## src/rtl/apb_pkg.sv

```systemverilog
`default_nettype none
// +----------------------------------------------------------------------+
// | apb_pkg                                                              |
// | Shared types and constants for the APB3 master bridge.               |
// | Revision: 1.0                                                        |
// +----------------------------------------------------------------------+
package apb_pkg;

    localparam int APB_AW             = 32;
    localparam int APB_DW             = 32;
    localparam int SLAVE_REGION_BYTES = 4096;
    localparam int SLAVE_IDX_LSB      = $clog2(SLAVE_REGION_BYTES);
    localparam int SLAVE_IDX_W        = 4;

    typedef enum logic [1:0] {
        IDLE   = 2'd0,
        SETUP  = 2'd1,
        ACCESS = 2'd2,
        ERR    = 2'd3
    } apb_state_e;

    // A zero timeout still needs a 1-bit counter so the datapath has a legal width.
    function automatic int cnt_width(input int timeout);
        return (timeout == 0) ? 1 : $clog2(timeout + 1);
    endfunction

endpackage
`default_nettype wire

```

## src/rtl/apb_master_if.sv

```systemverilog
`default_nettype none
// +----------------------------------------------------------------------+
// | apb_master_if                                                        |
// | CPU request/response port plus APB3 bus towards the slaves.          |
// | Revision: 1.0                                                        |
// +----------------------------------------------------------------------+
interface apb_master_if #(
    parameter int NUM_SLAVES = 4
);
    import apb_pkg::*;

    logic                              req_valid;
    logic                              req_write;
    logic [APB_AW-1:0]                 req_addr;
    logic [APB_DW-1:0]                 req_wdata;
    logic                              req_ready;
    logic                              rsp_valid;
    logic [APB_DW-1:0]                 rsp_rdata;
    logic                              rsp_err;

    logic [APB_AW-1:0]                 PADDR;
    logic [APB_DW-1:0]                 PWDATA;
    logic                              PWRITE;
    logic                              PENABLE;
    logic [NUM_SLAVES-1:0]             PSEL;
    logic [NUM_SLAVES-1:0][APB_DW-1:0] PRDATA_S;
    logic [NUM_SLAVES-1:0]             PREADY_S;

    modport master (
        input  req_valid, req_write, req_addr, req_wdata, PRDATA_S, PREADY_S,
        output req_ready, rsp_valid, rsp_rdata, rsp_err,
        output PADDR, PWDATA, PWRITE, PENABLE, PSEL
    );

    modport slave (
        output req_valid, req_write, req_addr, req_wdata, PRDATA_S, PREADY_S,
        input  req_ready, rsp_valid, rsp_rdata, rsp_err,
        input  PADDR, PWDATA, PWRITE, PENABLE, PSEL
    );

endinterface
`default_nettype wire

```

## src/rtl/apb_addr_decoder.sv

```systemverilog
`default_nettype none
// +----------------------------------------------------------------------+
// | apb_addr_decoder                                                     |
// | Maps a byte address onto a 4 KB slave window: hit, index, one-hot.   |
// | Revision: 1.0                                                        |
// +----------------------------------------------------------------------+
module apb_addr_decoder
    import apb_pkg::*;
#(
    parameter int                NUM_SLAVES = 4,
    parameter logic [APB_AW-1:0] BASE_ADDR  = 32'h1000_0000
) (
    input  logic [APB_AW-1:0]      addr,
    output logic                   hit,
    output logic [SLAVE_IDX_W-1:0] idx,
    output logic [NUM_SLAVES-1:0]  sel
);

    logic w_base_match;
    logic w_idx_in_range;
    logic w_unused_offset;

    assign idx             = addr[SLAVE_IDX_LSB +: SLAVE_IDX_W];
    assign w_base_match    = (addr[APB_AW-1:16] == BASE_ADDR[APB_AW-1:16]);
    // Extra bit lets NUM_SLAVES == 16 compare without overflow.
    assign w_idx_in_range  = ({1'b0, idx} < (SLAVE_IDX_W+1)'(NUM_SLAVES));
    assign hit             = w_base_match && w_idx_in_range;
    assign w_unused_offset = ^addr[SLAVE_IDX_LSB-1:0];

    genvar gi;
    generate
        for (gi = 0; gi < NUM_SLAVES; gi++) begin : g_sel
            assign sel[gi] = hit && (idx == SLAVE_IDX_W'(gi));
        end
    endgenerate

endmodule
`default_nettype wire

```

## src/rtl/apb_master.sv

```systemverilog
`default_nettype none
// +----------------------------------------------------------------------+
// | apb_master                                                           |
// | APB3 bridge: CPU request -> SETUP/ACCESS on one slave -> response.   |
// | Revision: 1.0                                                        |
// +----------------------------------------------------------------------+
module apb_master
    import apb_pkg::*;
#(
    parameter int                NUM_SLAVES = 4,
    parameter logic [APB_AW-1:0] BASE_ADDR  = 32'h1000_0000,
    parameter int                TIMEOUT    = 16
) (
    input  logic         PCLK,
    input  logic         PRESET,
    apb_master_if.master bus
);

    localparam int               CNT_W     = cnt_width(TIMEOUT);
    localparam logic [CNT_W:0]   C_TIMEOUT = (CNT_W+1)'(TIMEOUT);
    localparam logic [CNT_W:0]   C_ONE     = (CNT_W+1)'(1);

    apb_state_e                 r_state;
    apb_state_e                 w_next_state;
    logic [NUM_SLAVES-1:0]      r_sel;
    logic [CNT_W-1:0]           r_cnt;

    logic                       w_dec_hit;
    logic [SLAVE_IDX_W-1:0]     w_unused_dec_idx;
    logic [NUM_SLAVES-1:0]      w_dec_sel;
    logic                       w_accept;
    logic                       w_pready;
    logic [APB_DW-1:0]          w_prdata;
    logic [CNT_W:0]             w_cnt_inc;
    logic                       w_timeout;

    apb_addr_decoder #(
        .NUM_SLAVES (NUM_SLAVES),
        .BASE_ADDR  (BASE_ADDR)
    ) u_decoder (
        .addr (bus.req_addr),
        .hit  (w_dec_hit),
        .idx  (w_unused_dec_idx),
        .sel  (w_dec_sel)
    );

    assign w_accept  = (r_state == IDLE) && bus.req_valid;
    assign w_pready  = |(bus.PREADY_S & r_sel);
    assign w_cnt_inc = {1'b0, r_cnt} + C_ONE;
    // Fires on the ACCESS cycle whose non-ready edge would bring the count to TIMEOUT.
    assign w_timeout = (TIMEOUT != 0) && (w_cnt_inc == C_TIMEOUT);

    always_comb begin
        w_prdata = '0;
        for (int i = 0; i < NUM_SLAVES; i++) begin
            if (r_sel[i]) begin
                w_prdata = w_prdata | bus.PRDATA_S[i];
            end
        end
    end

    always_ff @(posedge PCLK) begin
        if (!PRESET) begin
            r_state <= IDLE;
        end else begin
            r_state <= w_next_state;
        end
    end

    always_comb begin
        w_next_state = r_state;
        case (r_state)
            IDLE: begin
                if (bus.req_valid) begin
                    w_next_state = w_dec_hit ? SETUP : ERR;
                end
            end
            SETUP: begin
                w_next_state = ACCESS;
            end
            ACCESS: begin
                if (w_pready || w_timeout) begin
                    w_next_state = IDLE;
                end
            end
            ERR: begin
                w_next_state = IDLE;
            end
            default: begin
                w_next_state = IDLE;
            end
        endcase
    end

    always_comb begin
        bus.req_ready = (r_state == IDLE);
        bus.PSEL      = '0;
        bus.PENABLE   = 1'b0;
        case (r_state)
            SETUP: begin
                bus.PSEL = r_sel;
            end
            ACCESS: begin
                bus.PSEL    = r_sel;
                bus.PENABLE = 1'b1;
            end
            default: begin
            end
        endcase
    end

    // Address phase registers change only on acceptance, so they stay stable through ACCESS.
    always_ff @(posedge PCLK) begin
        if (!PRESET) begin
            bus.PADDR  <= '0;
            bus.PWDATA <= '0;
            bus.PWRITE <= 1'b0;
            r_sel      <= '0;
        end else if (w_accept) begin
            bus.PADDR  <= bus.req_addr;
            bus.PWDATA <= bus.req_wdata;
            bus.PWRITE <= bus.req_write;
            r_sel      <= w_dec_sel;
        end
    end

    always_ff @(posedge PCLK) begin
        if (!PRESET) begin
            r_cnt <= '0;
        end else if (w_accept) begin
            r_cnt <= '0;
        end else if ((r_state == ACCESS) && !w_pready && (r_cnt != {CNT_W{1'b1}})) begin
            r_cnt <= w_cnt_inc[CNT_W-1:0];
        end
    end

    always_ff @(posedge PCLK) begin
        if (!PRESET) begin
            bus.rsp_valid <= 1'b0;
            bus.rsp_err   <= 1'b0;
            bus.rsp_rdata <= '0;
        end else begin
            bus.rsp_valid <= 1'b0;
            bus.rsp_err   <= 1'b0;
            bus.rsp_rdata <= '0;
            case (r_state)
                ACCESS: begin
                    if (w_pready) begin
                        bus.rsp_valid <= 1'b1;
                        bus.rsp_rdata <= bus.PWRITE ? '0 : w_prdata;
                    end else if (w_timeout) begin
                        bus.rsp_valid <= 1'b1;
                        bus.rsp_err   <= 1'b1;
                    end
                end
                ERR: begin
                    bus.rsp_valid <= 1'b1;
                    bus.rsp_err   <= 1'b1;
                end
                default: begin
                end
            endcase
        end
    end

endmodule
`default_nettype wire

```

## src/flat_wrapper.sv

```systemverilog
// flat-port wrapper written by rule: the top's interface ports become plain ports
module apb_master_flat import apb_pkg::*;
#(
    parameter int                NUM_SLAVES = 4,
    parameter logic [APB_AW-1:0] BASE_ADDR  = 32'h1000_0000,
    parameter int                TIMEOUT    = 16
)
  (PCLK, PRESET, bus_req_valid, bus_req_write, bus_req_addr, bus_req_wdata, bus_PRDATA_S, bus_PREADY_S, bus_req_ready, bus_rsp_valid, bus_rsp_rdata, bus_rsp_err, bus_PADDR, bus_PWDATA, bus_PWRITE, bus_PENABLE, bus_PSEL);
  apb_master_if #(.NUM_SLAVES(NUM_SLAVES)) bus_i ();
  input  logic PCLK;
  input  logic PRESET;
  input wire logic [$bits(bus_i.req_valid)-1:0] bus_req_valid;
  input wire logic [$bits(bus_i.req_write)-1:0] bus_req_write;
  input wire logic [$bits(bus_i.req_addr)-1:0] bus_req_addr;
  input wire logic [$bits(bus_i.req_wdata)-1:0] bus_req_wdata;
  input wire logic [$bits(bus_i.PRDATA_S)-1:0] bus_PRDATA_S;
  input wire logic [$bits(bus_i.PREADY_S)-1:0] bus_PREADY_S;
  output wire logic [$bits(bus_i.req_ready)-1:0] bus_req_ready;
  output wire logic [$bits(bus_i.rsp_valid)-1:0] bus_rsp_valid;
  output wire logic [$bits(bus_i.rsp_rdata)-1:0] bus_rsp_rdata;
  output wire logic [$bits(bus_i.rsp_err)-1:0] bus_rsp_err;
  output wire logic [$bits(bus_i.PADDR)-1:0] bus_PADDR;
  output wire logic [$bits(bus_i.PWDATA)-1:0] bus_PWDATA;
  output wire logic [$bits(bus_i.PWRITE)-1:0] bus_PWRITE;
  output wire logic [$bits(bus_i.PENABLE)-1:0] bus_PENABLE;
  output wire logic [$bits(bus_i.PSEL)-1:0] bus_PSEL;
  assign bus_i.req_valid = bus_req_valid;
  assign bus_i.req_write = bus_req_write;
  assign bus_i.req_addr = bus_req_addr;
  assign bus_i.req_wdata = bus_req_wdata;
  assign bus_i.PRDATA_S = bus_PRDATA_S;
  assign bus_i.PREADY_S = bus_PREADY_S;
  assign bus_req_ready = bus_i.req_ready;
  assign bus_rsp_valid = bus_i.rsp_valid;
  assign bus_rsp_rdata = bus_i.rsp_rdata;
  assign bus_rsp_err = bus_i.rsp_err;
  assign bus_PADDR = bus_i.PADDR;
  assign bus_PWDATA = bus_i.PWDATA;
  assign bus_PWRITE = bus_i.PWRITE;
  assign bus_PENABLE = bus_i.PENABLE;
  assign bus_PSEL = bus_i.PSEL;
  apb_master #(.NUM_SLAVES(NUM_SLAVES), .BASE_ADDR(BASE_ADDR), .TIMEOUT(TIMEOUT)) u_core (.PCLK(PCLK), .PRESET(PRESET), .bus(bus_i));
endmodule
```

## config.mk

```make
export PLATFORM = ihp-sg13g2
export DESIGN_NAME = apb_master_flat
export DESIGN_NICKNAME = d
export VERILOG_FILES = /design/src/rtl/apb_pkg.sv /design/src/rtl/apb_master_if.sv /design/src/rtl/apb_addr_decoder.sv /design/src/rtl/apb_master.sv /design/src/flat_wrapper.sv
export SDC_FILE = /design/constraint.sdc
export NUM_CORES = 1
export LEC_CHECK = 0
export BUFFER_PORTS_ARGS = -buffer_cell sg13g2_buf_2
export CAP_MARGIN = 0
export CORE_ASPECT_RATIO = 2
export CORE_MARGIN = 20
export CORE_UTILIZATION = 30
export CTS_CLUSTER_DIAMETER = 50
export CTS_CLUSTER_SIZE = 4
export DETAILED_ROUTE_END_ITERATION = 7
export GPL_TIMING_DRIVEN = 0
export PLACE_DENSITY = 0.64
export RECOVER_POWER = 100
export REMOVE_ABC_BUFFERS = 1
export SLEW_MARGIN = 20
export SYNTH_ARGS = -nofsm -noshare
export SYNTH_HDL_FRONTEND = slang
export SYNTH_SLANG_ARGS = --single-unit
```

## constraint.sdc

```tcl
create_clock -name PCLK -period 1.35 [get_ports PCLK]
set_clock_uncertainty 0.15 [all_clocks]
set_input_delay 0.135 -clock PCLK [delete_from_list [all_inputs] [get_ports PCLK]]
set_output_delay 0.135 -clock PCLK [all_outputs]
set_load 0.005 [all_outputs]
```

Word-level counts from Yosys, hierarchy flattened
Index checks and enable logic that the tools add are counted.

Bitwise operators: 7. Add/subtract/negate cells: 1. Equality and inequality tests: 11. Order comparisons: 1. Mux-type cells: 15. Reduce and logical (&&, ||, !) cells: 17.

Operators with widths (count): two-way mux 32 bit (4); OR 32 bit (3); == test 16 x 13 -> 1 bit, second input constant (1); == test 4 x 2 -> 1 bit, second input constant (2); logical AND 1 bit (8); case mux 2 bit (4 select lines) (1); OR reduction 4 bit (2); adder 5 x 1 -> 6 bit, second input constant (1); == test 6 x 5 -> 1 bit, second input constant (1); two-way mux 2 bit (3); != test 5 bit, second input constant (1); bitwise AND 4 bit (1); == test 2 bit, second input constant (2); == test 4 x 1 -> 1 bit, second input constant (1); logical NOT 4 bit (1); < comparator 4 x 3 -> 1 bit, second input constant (1); two-way mux 1 bit (4); two-way mux 4 bit (1); case mux 1 bit (2 select lines) (2); OR reduction 2 bit (2); NOT 1 bit (3); == test 2 x 1 -> 1 bit, second input constant (1); logical NOT 2 bit (1); != test 2 x 1 -> 1 bit, second input constant (1); other kinds (4) (4).

Bits in registers: 110. Output and inout port bits: 105. Input bits: 200.

Depth between registers and ports, before layout
Gate-level depths: netlist (run 1).

Depth after elaboration: 7. Gate-level depth with buffers: 7. Mapped depth without buffers: 4.

Cells and area by module
A second synthesis (run 1) with hierarchy kept.

Cells, all modules: 446. Area, all modules: 8771.1 sq um.

By module, submodules not included: apb_master (area each 8591.5 sq um, cells each 428, instances 1, seq. area each 5388.8 sq um); apb_addr_decoder (area each 179.6 sq um, cells each 18, instances 1, seq. area each 0.0 sq um).

Worst setup path after synthesis (run 1)
No wires, ideal clock.

Path type: flip-flop to flip-flop. Start: register u_core.r_state[1]. End: register u_core.r_cnt[3]. Stages on the path, launching flop included: 6. Path buffers: 1. Clock period less this slack: 1039 ps. Data arrival time: 752 ps. Required time: 1062 ps. Path slack: 311 ps. Cell sequence: dfrbpq_1 -> nor2b_2 -> and3_1 -> buf_8 -> nand3_1 -> a221oi_1.

Word-level cells in the longest chain between the ends: 3. Elaborated cells between the ends (all ways): 6. Classes of those cells: eq/ne (1); reduce/logical (5).

Ends and longest elaborated chain: start: declaration (line apb_master.sv:23) `apb_state_e r_state;`; start signal: assignment (line apb_master.sv:66) `r_state <= w_next_state;`; == test 2 bit or logical NOT 2 bit (tied branches) (line apb_master.sv:132, apb_master.sv:47); logical AND 1 bit, on equally long branches (line apb_master.sv:132, apb_master.sv:47); logical AND 1 bit or OR reduction 2 bit (tied branches); end signal: assignment (line apb_master.sv:133) `r_cnt <= w_cnt_inc[CNT_W-1:0];`; end: declaration (line apb_master.sv:26) `logic [CNT_W-1:0] r_cnt;`.

Parallel ways exist; a longest one is shown, timed or not. A chain may end at the register's enable or synchronous reset.

Worst setup path after layout (run 1)
Start: register u_core.r_sel[2]. End: register, netlist name u_core.bus.rsp_rdata[15].

Word-level cells in the longest chain between the ends: 4. Elaborated cells between the ends (all ways): 7. Classes of those cells: mux (2); bitwise (3); reduce/logical (2).

Ends and longest elaborated chain: start: declaration (line apb_master.sv:25) `logic [NUM_SLAVES-1:0] r_sel;`; start signal: assignment (line apb_master.sv:123) `r_sel <= w_dec_sel;`; bitwise AND 4 bit (line apb_master.sv:48) `assign w_pready = |(bus.PREADY_S & r_sel);`; OR reduction 4 bit (line apb_master.sv:48); NOT 1 bit (no source line); OR reduction 4 bit (no source line).

Parallel ways exist; a longest one is shown, timed or not.

==> results_dict.tcl, run 1 <==
set metrics [dict create \
    rows 63 \
    route.metal3.wl_um 18000 \
    clock_latency_ps 300 \
    crit_path_top_delay_cell "dlygate4sd3_1" \
    routedWlPerCell_um 33.9 \
    clock-sinks 110 \
    cp.required_ps 1380 \
    tightest_slew_ps 256 \
    min_period_over_period 0.980 \
    fillers 1462 \
    drv_slew 0 \
    final_area_um2 16400 \
    drive_above_1_share 0.272 \
    leakagePower_nw 934 \
    grt_usage 0.102 \
    worst-setup-path-type "flip-flop to flip-flop" \
    die-area_um2 45300 \
    syn_inst 446 \
    path_max_fanout 7 \
    cp-start-kind "flip-flop" \
    cts_tree "built" \
    nets 1307 \
    final.min_clock_period_ps 1320 \
    end_kind "flip-flop" \
    grt_max_degree 17 \
    ys_seq_elements 110 \
    synthFlopType "dfrbpq_1" \
    maxCapViolations 0 \
    start_util 0.306 \
    post-dp-hpwl_um 23200 \
    tapCellCount 0 \
    ios 305 \
    clk_path_buf_depth 2 \
    setup_viol 0 \
    cp.arrival_ps 1350 \
    die_x_um 161 \
    synth.avg_cell_area_um2 19.7 \
    synth.area.top_cells "dfrbpq_1, a22oi_1, a21oi_2" \
    coreArea_um2 28700 \
    via_per_inst 5.55 \
    die_y_um 282 \
    grt_pass1_wl_um 50000 \
    vias 6141 \
    htreeDepth 4 \
    p_per_area_nw_per_um2 516 \
    clkTransAtPathRegs_ps 30 \
    drv_fanout 1 \
    first_iter_violations 614 \
    yosys.area.top_type "dfrbpq_1" \
    first_pass_iters 5 \
    netlist_area_um2 8770 \
    synth_top_area_share 0.615 \
    slowest_delay_ps 430 \
    cp_cell_sequence "buf_1 -> a22oi_1 -> dlygate4sd3_1 -> a21oi_2" \
    synthToLayoutAreaGrowth_pct 86.6 \
    multiInputGateArea_um2 2510 \
    status "complete, but fails checks" \
    postRouteAntennaNets 0 \
    cts-buffers-inserted 17 \
    wl_metal2_um 16500 \
    seqCellArea_um2 5400 \
    ys.warnings.count 1 \
    postLayoutCoreUtil 0.570 \
    route.metal4.wl_um 2950 \
    place_congestion 0.627 \
    slew_headroom 0.898 \
    numPortBuffers 304 \
    antenna_found_initial 0 \
    failed_checks "max-fanout violations" \
    yosysSeqAreaShare 0.615 \
    placed_cell_area_um2 12200 \
    rsz0062_at_grt "yes" \
    routed_wl_um 37500 \
    grt_pass1_vias 5928 \
    hold_viol 0 \
    root_buffer "buf_8" \
    synth_cell_types 30 \
    diodes 0 \
    overflow 0 \
    hold_path_class "input port to flip-flop" \
    max_freq_mhz 756 \
    route.detailed.drc 0 \
    vdd_drop_max_v 0.0136 \
]
layer usage:
layer   track usage  share of wire  up-vias
Metal5            0        0.00096        -
Metal4      0.00731          0.079       12
Metal3        0.171           0.48      376
Metal2        0.237           0.44     2861
Metal1            -              -     2892
timing repair:
action	4_1_cts	5_1_grt
hold endpoints to repair	108	18
resized for setup	39	21
setup buffers	5	19
hold buffers	179	18
setup endpoints to repair	95	69
pin swaps	1	3
gates cloned	0	0
cells in the mapped netlist, types with 5 or more instances:
cell type	count
buf_1	12
and2_1	6
a21oi_2	30
nand2_1	13
o21ai_1	6
a21oi_1	6
nor2_1	6
a22oi_1	131
buf_8	10
dfrbpq_1	110
nand4_1	5
buf_2	11
inv_1	71
cell usage in the layout (no fill, tap or decap), types with 5 or more instances in the layout:
cell type and count:
inv_1 73, a21oi_2 30, dfrbpq_1 104, tiehi 110, and2_1 6, buf_8 6, o21ai_1 6, buf_1 131
buf_4 7, dlygate4sd3_1 197, nand2_1 12, dfrbpq_2 6, nor2_1 6, buf_2 229, buf_16 17, a22oi_1 131
a21oi_1 6, nand4_1 5
where the power goes:
part,switching [mW],internal (mW),total [mW]
registers,0.0629,4.64,4.70
logic,0.407,0.607,1.01
clock network,0.952,1.78,2.73
total,1.42,7.03,8.45
kinds of logic (layout without fill, tap and decap cells):
kind of cell              Yosys count  after routing  share of synthesized area
AOI/OAI and AO/OA                 174            174                      0.226
DFF                               110            110                      0.615
xor gates and xnor gates            1              1                    0.00166
buffers and inverters             108            660                     0.0990
other                               1            110                   0.000828
and+or+nand+nor                    52             52                     0.0576
critical path, delay by kind of cell, from the launching register on:
kind | cells | cell delay, ps
flip-flops | 1 | 190
buffers and inverters | 2 | 660
AO/OA/AOI/OAI | 2 | 190
path summary, 6_finish.rpt:
path                         startpoint                        to  slack [ps]  depth (start not counted)
setup / recovery        u_core.r_sel[2]  u_core.bus.rsp_rdata[15]          30                          4
hold / removal                   PRESET           u_core.r_sel[3]          60                          4
setup reg to reg        u_core.r_sel[2]  u_core.bus.rsp_rdata[15]          30                          4
hold reg to reg   u_core.bus.PWDATA[21]     u_core.bus.PWDATA[21]         160                          2
area by class of cell:
type,instances,area share
tie cells,110,0.0488
multi-input cells,227,0.153
repair buffers,570,0.398
clock buffers,17,0.0458
clock inverters,2,0.000665
inverters,71,0.0236
flip-flops and latches,110,0.330
through the flow:
| stage | instances | power, mW | setup WS [ps] | hold WS [ps] | setup TNS [ps] |
|---|---|---|---|---|---|
| floorplan | 518 | 4.93 | -1330 | 82.7 | -104920 |
| global placement | 822 | 5.33 | -2460 | 153 | -208750 |
| detailed placement | 873 | 5.36 | -602 | 155 | -22870 |
| CTS | 1070 | 8.45 | 2.18 | -66.8 | 0 |
| global route | 1107 | 8.71 | -23.3 | 63.8 | -98.4 |
| finish | 1107 | 8.45 | 27.5 | 55.3 | 0 |
registers in the layout (all words and copies together), names as in the netlist:
name and count:
u_core.r_sel 4, u_core.bus.PWDATA 32, u_core.bus.rsp_err 1, u_core.r_state 2
u_core.bus.rsp_rdata 32, u_core.bus.rsp_valid 1, u_core.r_cnt 5, u_core.bus.PADDR 32
u_core.bus.PWRITE 1
Note: power is estimated with default switching activity, not from simulation.
==> inputs of run 2 (changes only) <==
--- a/config.mk
+++ b/config.mk
@@ -7,7 +7,6 @@
 export LEC_CHECK = 0
 export BUFFER_PORTS_ARGS = -buffer_cell sg13g2_buf_2
 export CAP_MARGIN = 0
-export CORE_ASPECT_RATIO = 2
 export CORE_MARGIN = 20
 export CORE_UTILIZATION = 30
 export CTS_CLUSTER_DIAMETER = 50
@@ -20,4 +19,5 @@
 export SLEW_MARGIN = 20
 export SYNTH_ARGS = -nofsm -noshare
 export SYNTH_HDL_FRONTEND = slang
+export SYNTH_HIERARCHICAL = 1
 export SYNTH_SLANG_ARGS = --single-unit
==> results_dict.tcl, run 2 <==
set metrics [dict create \
    ios 305 \
    final_common_cell "buf_2" \
    grt_pass1_wl_um 48800 \
    end_kind "flip-flop" \
    first_pass_iters 5 \
    setup_viol 2 \
    coreArea_um2 28300 \
    rsz0062_at_grt "yes" \
    ys.warnings.count 5 \
    slowest_delay_ps 220 \
    root_buffer "buf_8" \
    fin_total_pwr_mw 8.25 \
    slew_headroom 0.920 \
    cp.arrival_ps 1380 \
    syn_inst 442 \
    diodes 0 \
    start_util 0.309 \
    synth.avg_cell_area_um2 19.8 \
    maxCapViolations 0 \
    routed_wl_um 36300 \
    grt_pass1_vias 5983 \
    cts-buffers-inserted 17 \
    grt_usage 0.101 \
    tightest_slew_ps 201 \
    clock-sinks 110 \
    drive_above_1_share 0.280 \
    clkTransAtPathRegs_ps 30 \
    placed_cell_area_um2 12200 \
    place_congestion 0.638 \
    top_regs "u_core/bus.PADDR (32), u_core/bus.PWDATA (32), u_core/bus.rsp_rdata (32)" \
    die-area_um2 44400 \
    min_period_over_period 1.01 \
    status "complete, but fails checks" \
    numPortBuffers 304 \
    hold_viol 0 \
    die_y_um 211 \
    clk_path_buf_depth 2 \
    vias 6087 \
    final.min_clock_period_ps 1360 \
    path_max_fanout 8 \
    drv_fanout 1 \
    max_freq_mhz 737 \
    worst-setup-path-type "flip-flop to flip-flop" \
    cp-start-kind "flip-flop" \
    drv_slew 0 \
    nets 1303 \
    vdd_drop_max_v 0.00591 \
    clock_latency_ps 300 \
    grt_max_degree 17 \
    crit_path_top_delay_cell "dfrbpq_2" \
    cp.required_ps 1370 \
    route.detailed.drc 0 \
    antenna_found_initial 0 \
    via_per_inst 5.52 \
    synthToLayoutAreaGrowth_pct 88.1 \
    fin_ws_ps -7.15 \
    die_x_um 211 \
    routedWlPerCell_um 32.9 \
    cts_tree "built" \
    cp_cell_sequence "buf_8 -> a22oi_1 -> and2_1 -> or4_1 -> buf_8 -> buf_16 -> buf_16 -> a21oi_2" \
    failed_checks "max-fanout violations, negative setup slack" \
    post-dp-hpwl_um 22400 \
    rows 44 \
    fin_setup_tns_ps -12.2 \
    netlist_area_um2 8750 \
    final_cells 1103 \
    leakagePower_nw 912 \
    final_area_um2 16500 \
    placed_cells 871 \
    hold_path_class "input port to flip-flop" \
    htreeDepth 4 \
    overflow 0 \
    p_per_area_nw_per_um2 501 \
    postRouteAntennaNets 0 \
    final_cell_mix "buf_2, dlygate4sd3_1, a22oi_1" \
    postLayoutCoreUtil 0.581 \
    first_iter_violations 489 \
    tapCellCount 0 \
    r2r_slack_ps -7 \
]
==> run 2: power breakdown <==
group / internal, mW / total (mW) / switching (mW)
Combinational: 0.541 / 0.892 / 0.351
Sequential: 4.59 / 4.64 / 0.0518
Clock: 1.78 / 2.71 / 0.932
==> run 2: critical path: cells and delay by family, from the launching register on <==
kind	cells	cell delay, ps
buffers and inverters	4	360
and+or+nand+nor	2	320
DFF	1	220
AOI/OAI and AO/OA	2	170
==> run 2: stage by stage <==
step / worst slack, ps / hold slack, ps
floorplan: -975 / 86.9
global placement: -1910 / 152
detailed placement: -708 / 156
CTS: 4.28 / -84.2
global route: -75.0 / 30.9
finish: -7.15 / 33.2
==> run 2: layer usage <==
layer	global-route usage	vias up	wire [µm]
Metal4	0.00786	21	2680
Metal5	0.000312	-	149
Metal1	-	2894	-
Metal2	0.231	2799	16300
Metal3	0.173	373	17200
==> run 2: cell type report <==
| class | instances | area (µm²) |
|---|---|---|
| inverter | 77 | 419 |
| fill | 1407 | 11900 |
| timing repair buffer | 570 | 6610 |
| sequential | 110 | 5400 |
| tie | 110 | 798 |
| clock inverter | 2 | 10.9 |
| clock buffer | 17 | 749 |
| multi-input combinational | 217 | 2460 |
==> run 2: final timing paths <==
| path | from | cells past startpoint | end |
|---|---|---|---|
| min | bus_req_addr[20] | 6 | u_core/r_sel[1] |
| max reg2reg | u_core/r_sel[1] | 8 | u_core/bus.rsp_rdata[31] |
| max | u_core/r_sel[1] | 8 | u_core/bus.rsp_rdata[31] |
| min reg2reg | u_core/r_cnt[4] | 2 | u_core/r_cnt[4] |
==> run 2: timing repair <==
item | CTS | global route
pin swaps | 4 | 7
setup endpoints to repair | 95 | 69
setup buffers | 8 | 16
hold buffers | 180 | 14
hold endpoints to repair | 107 | 14
resized for setup | 53 | 32
==> inputs of run 3 (changes only) <==
--- a/config.mk
+++ b/config.mk
@@ -19,5 +19,4 @@
 export SLEW_MARGIN = 20
 export SYNTH_ARGS = -nofsm -noshare
 export SYNTH_HDL_FRONTEND = slang
-export SYNTH_HIERARCHICAL = 1
 export SYNTH_SLANG_ARGS = --single-unit
==> constraint.sdc (replaced) <==
create_clock -name PCLK -period 1.63 [get_ports PCLK]
set_clock_uncertainty 0.15 [all_clocks]
set_input_delay 0.163 -clock PCLK [delete_from_list [all_inputs] [get_ports PCLK]]
set_output_delay 0.163 -clock PCLK [all_outputs]
set_load 0.005 [all_outputs]
==> results_dict.tcl, run 3 (synthesis results as in run 1) <==
set metrics [dict create \
    fin_total_pwr_mw 6.88 \
    path_max_fanout 8 \
    placed_cell_area_um2 12200 \
    die-area_um2 44500 \
    path_buf_inv 4 \
    top_regs "u_core.bus.PADDR (32), u_core.bus.PWDATA (32), u_core.bus.rsp_rdata (32)" \
    overflow 0 \
    ios 305 \
    failed_checks "negative hold slack, max-fanout violations" \
    fin_setup_tns_ps 0 \
    clock-sinks 110 \
    grt_max_degree 17 \
    hold_path_class "input port to flip-flop" \
    cts_setup_buffers 0 \
    grt_pass1_wl_um 49500 \
    worst_path_dominant_cell_family "buffers and inverters" \
    hold_viol 1 \
    tapCellCount 0 \
    numPortBuffers 304 \
    crit_start "u_core.r_sel[0]" \
    slew_headroom 0.912 \
    min_period_over_period 0.968 \
    end_kind "flip-flop" \
    final.min_clock_period_ps 1580 \
    critPathMostFrequentCell "buf_1" \
    cp.required_ps 1650 \
    final_common_cell "buf_2" \
    crit_path_top_delay_cell "dlygate4sd3_1" \
    cp_cell_sequence "buf_1 -> buf_8 -> buf_1 -> a22oi_1 -> dlygate4sd3_1 -> a21oi_2" \
    antenna_found_initial 0 \
    p_per_area_nw_per_um2 429 \
    nets 1290 \
    via_per_inst 5.50 \
    r2r_start "u_core.r_sel[0]" \
    first_pass_iters 5 \
    cp.arrival_ps 1600 \
    fin_ws_ps 52.9 \
    highest_layer "Metal5" \
    drv_fanout 1 \
    post-dp-hpwl_um 23000 \
    cts-buffers-inserted 17 \
    drive_above_1_share 0.253 \
    placed_cells 877 \
    htreeDepth 4 \
    route.metal4.wl_um 2910 \
    routed_wl_um 36300 \
    crit_end "u_core.bus.rsp_rdata[2]" \
    rows 44 \
    clk_path_buf_depth 2 \
    leakagePower_nw 919 \
    start_util 0.309 \
    first_iter_violations 441 \
    r2r_slack_ps 50 \
    routedWlPerCell_um 33.3 \
    grt_pass1_vias 6077 \
    route.detailed.drc 0 \
    vdd_drop_max_v 0.00610 \
    vias 5997 \
    maxCapViolations 0 \
    worst-setup-path-type "flip-flop to flip-flop" \
    final_cells 1090 \
    drv_slew 0 \
    synthToLayoutAreaGrowth_pct 83.1 \
    wl_metal2_um 16300 \
    postRouteAntennaNets 0 \
    route.metal3.wl_um 17000 \
    coreArea_um2 28300 \
    setup_viol 0 \
    fillers 1468 \
    root_buffer "buf_8" \
    tightest_slew_ps 221 \
    slowest_delay_ps 450 \
    worstReg2RegEnd "u_core.bus.rsp_rdata[2]" \
    max_freq_mhz 634 \
    final_cell_mix "buf_2, dlygate4sd3_1, buf_1" \
    die_x_um 211 \
    final_area_um2 16100 \
    cts_tree "built" \
    cp-start-kind "flip-flop" \
    grt_usage 0.102 \
    reg2reg_depth 6 \
    place_congestion 0.643 \
    status "complete, but fails checks" \
    clkTransAtPathRegs_ps 30 \
    whs_ps -14.9 \
    die_y_um 211 \
    clock_latency_ps 300 \
    place_ws_ps -302 \
    crit_cells 6 \
    diodes 0 \
]
[run 3: cell count changes in the layout (fill, tap and decap cells not counted), sizes merged, moves of 2 or more]
cell	delta
a21oi	-2
a22oi	-4
buf	-17
inv	-6
nand2	+9
nand4	+3
nor3	+3
nor4	-5
o21ai	+3
[run 3: worst min path at each step]
stage	from	endpoint	slack, ps	depth (start not counted)
CTS	bus_PRDATA_S[124]	u_core.bus.rsp_rdata[28]	-50	3
global route	bus_PRDATA_S[55]	u_core.bus.rsp_rdata[23]	-40	3
finish	bus_PRDATA_S[55]	u_core.bus.rsp_rdata[23]	-10	3
global placement	u_core.r_cnt[4]	u_core.r_cnt[4]	150	2
floorplan	PRESET	u_core.bus.rsp_err	110	2
detailed placement	u_core.r_cnt[4]	u_core.r_cnt[4]	150	2
[run 3: what timing repair did]
action,4_1_cts,5_1_grt
hold buffers,180,14
endpoints found under the setup margin,31,47
resized for setup,10,15
endpoints found under the hold margin,108,9
[run 3: worst register-to-register path: cells and delay by family, from the launching register on]
| kind | cells | stage delay, ps |
|---|---|---|
| buffers and inverters | 4 | 930 |
| AO/OA/AOI/OAI | 2 | 210 |
| flip-flops | 1 | 170 |
[run 3: cell type report]
cell class | count | area (µm²) | area share
multi-input combinational | 227 | 2500 | 0.156
inverter | 71 | 386 | 0.0241
sequential | 110 | 5390 | 0.336
clock buffer | 17 | 749 | 0.0467
tie | 110 | 798 | 0.0497
timing repair buffer | 553 | 6210 | 0.387
clock inverter | 2 | 10.9 | 0.000678
[run 3: metrics by stage]
stage,util,hold WS (ps)
2_1_floorplan,-,111
3_3_place_gp,0.418,152
3_5_place_dp,0.432,150
4_1_cts,0.563,-49.4
5_1_grt,0.566,-38.4
6_report,0.566,-14.9
[run 3: routing by layer]
metal   global-route usage  up-vias
Metal5             0.00125        -
Metal4              0.0140       20
Metal3               0.171      370
Metal2               0.230     2742
Metal1                   -     2865
[run 3: report_power, final]
part | total, mW | internal [mW] | switching (mW)
sequential | 3.90 | 3.84 | 0.0542
combinational | 0.749 | 0.428 | 0.321
clock | 2.24 | 1.47 | 0.765
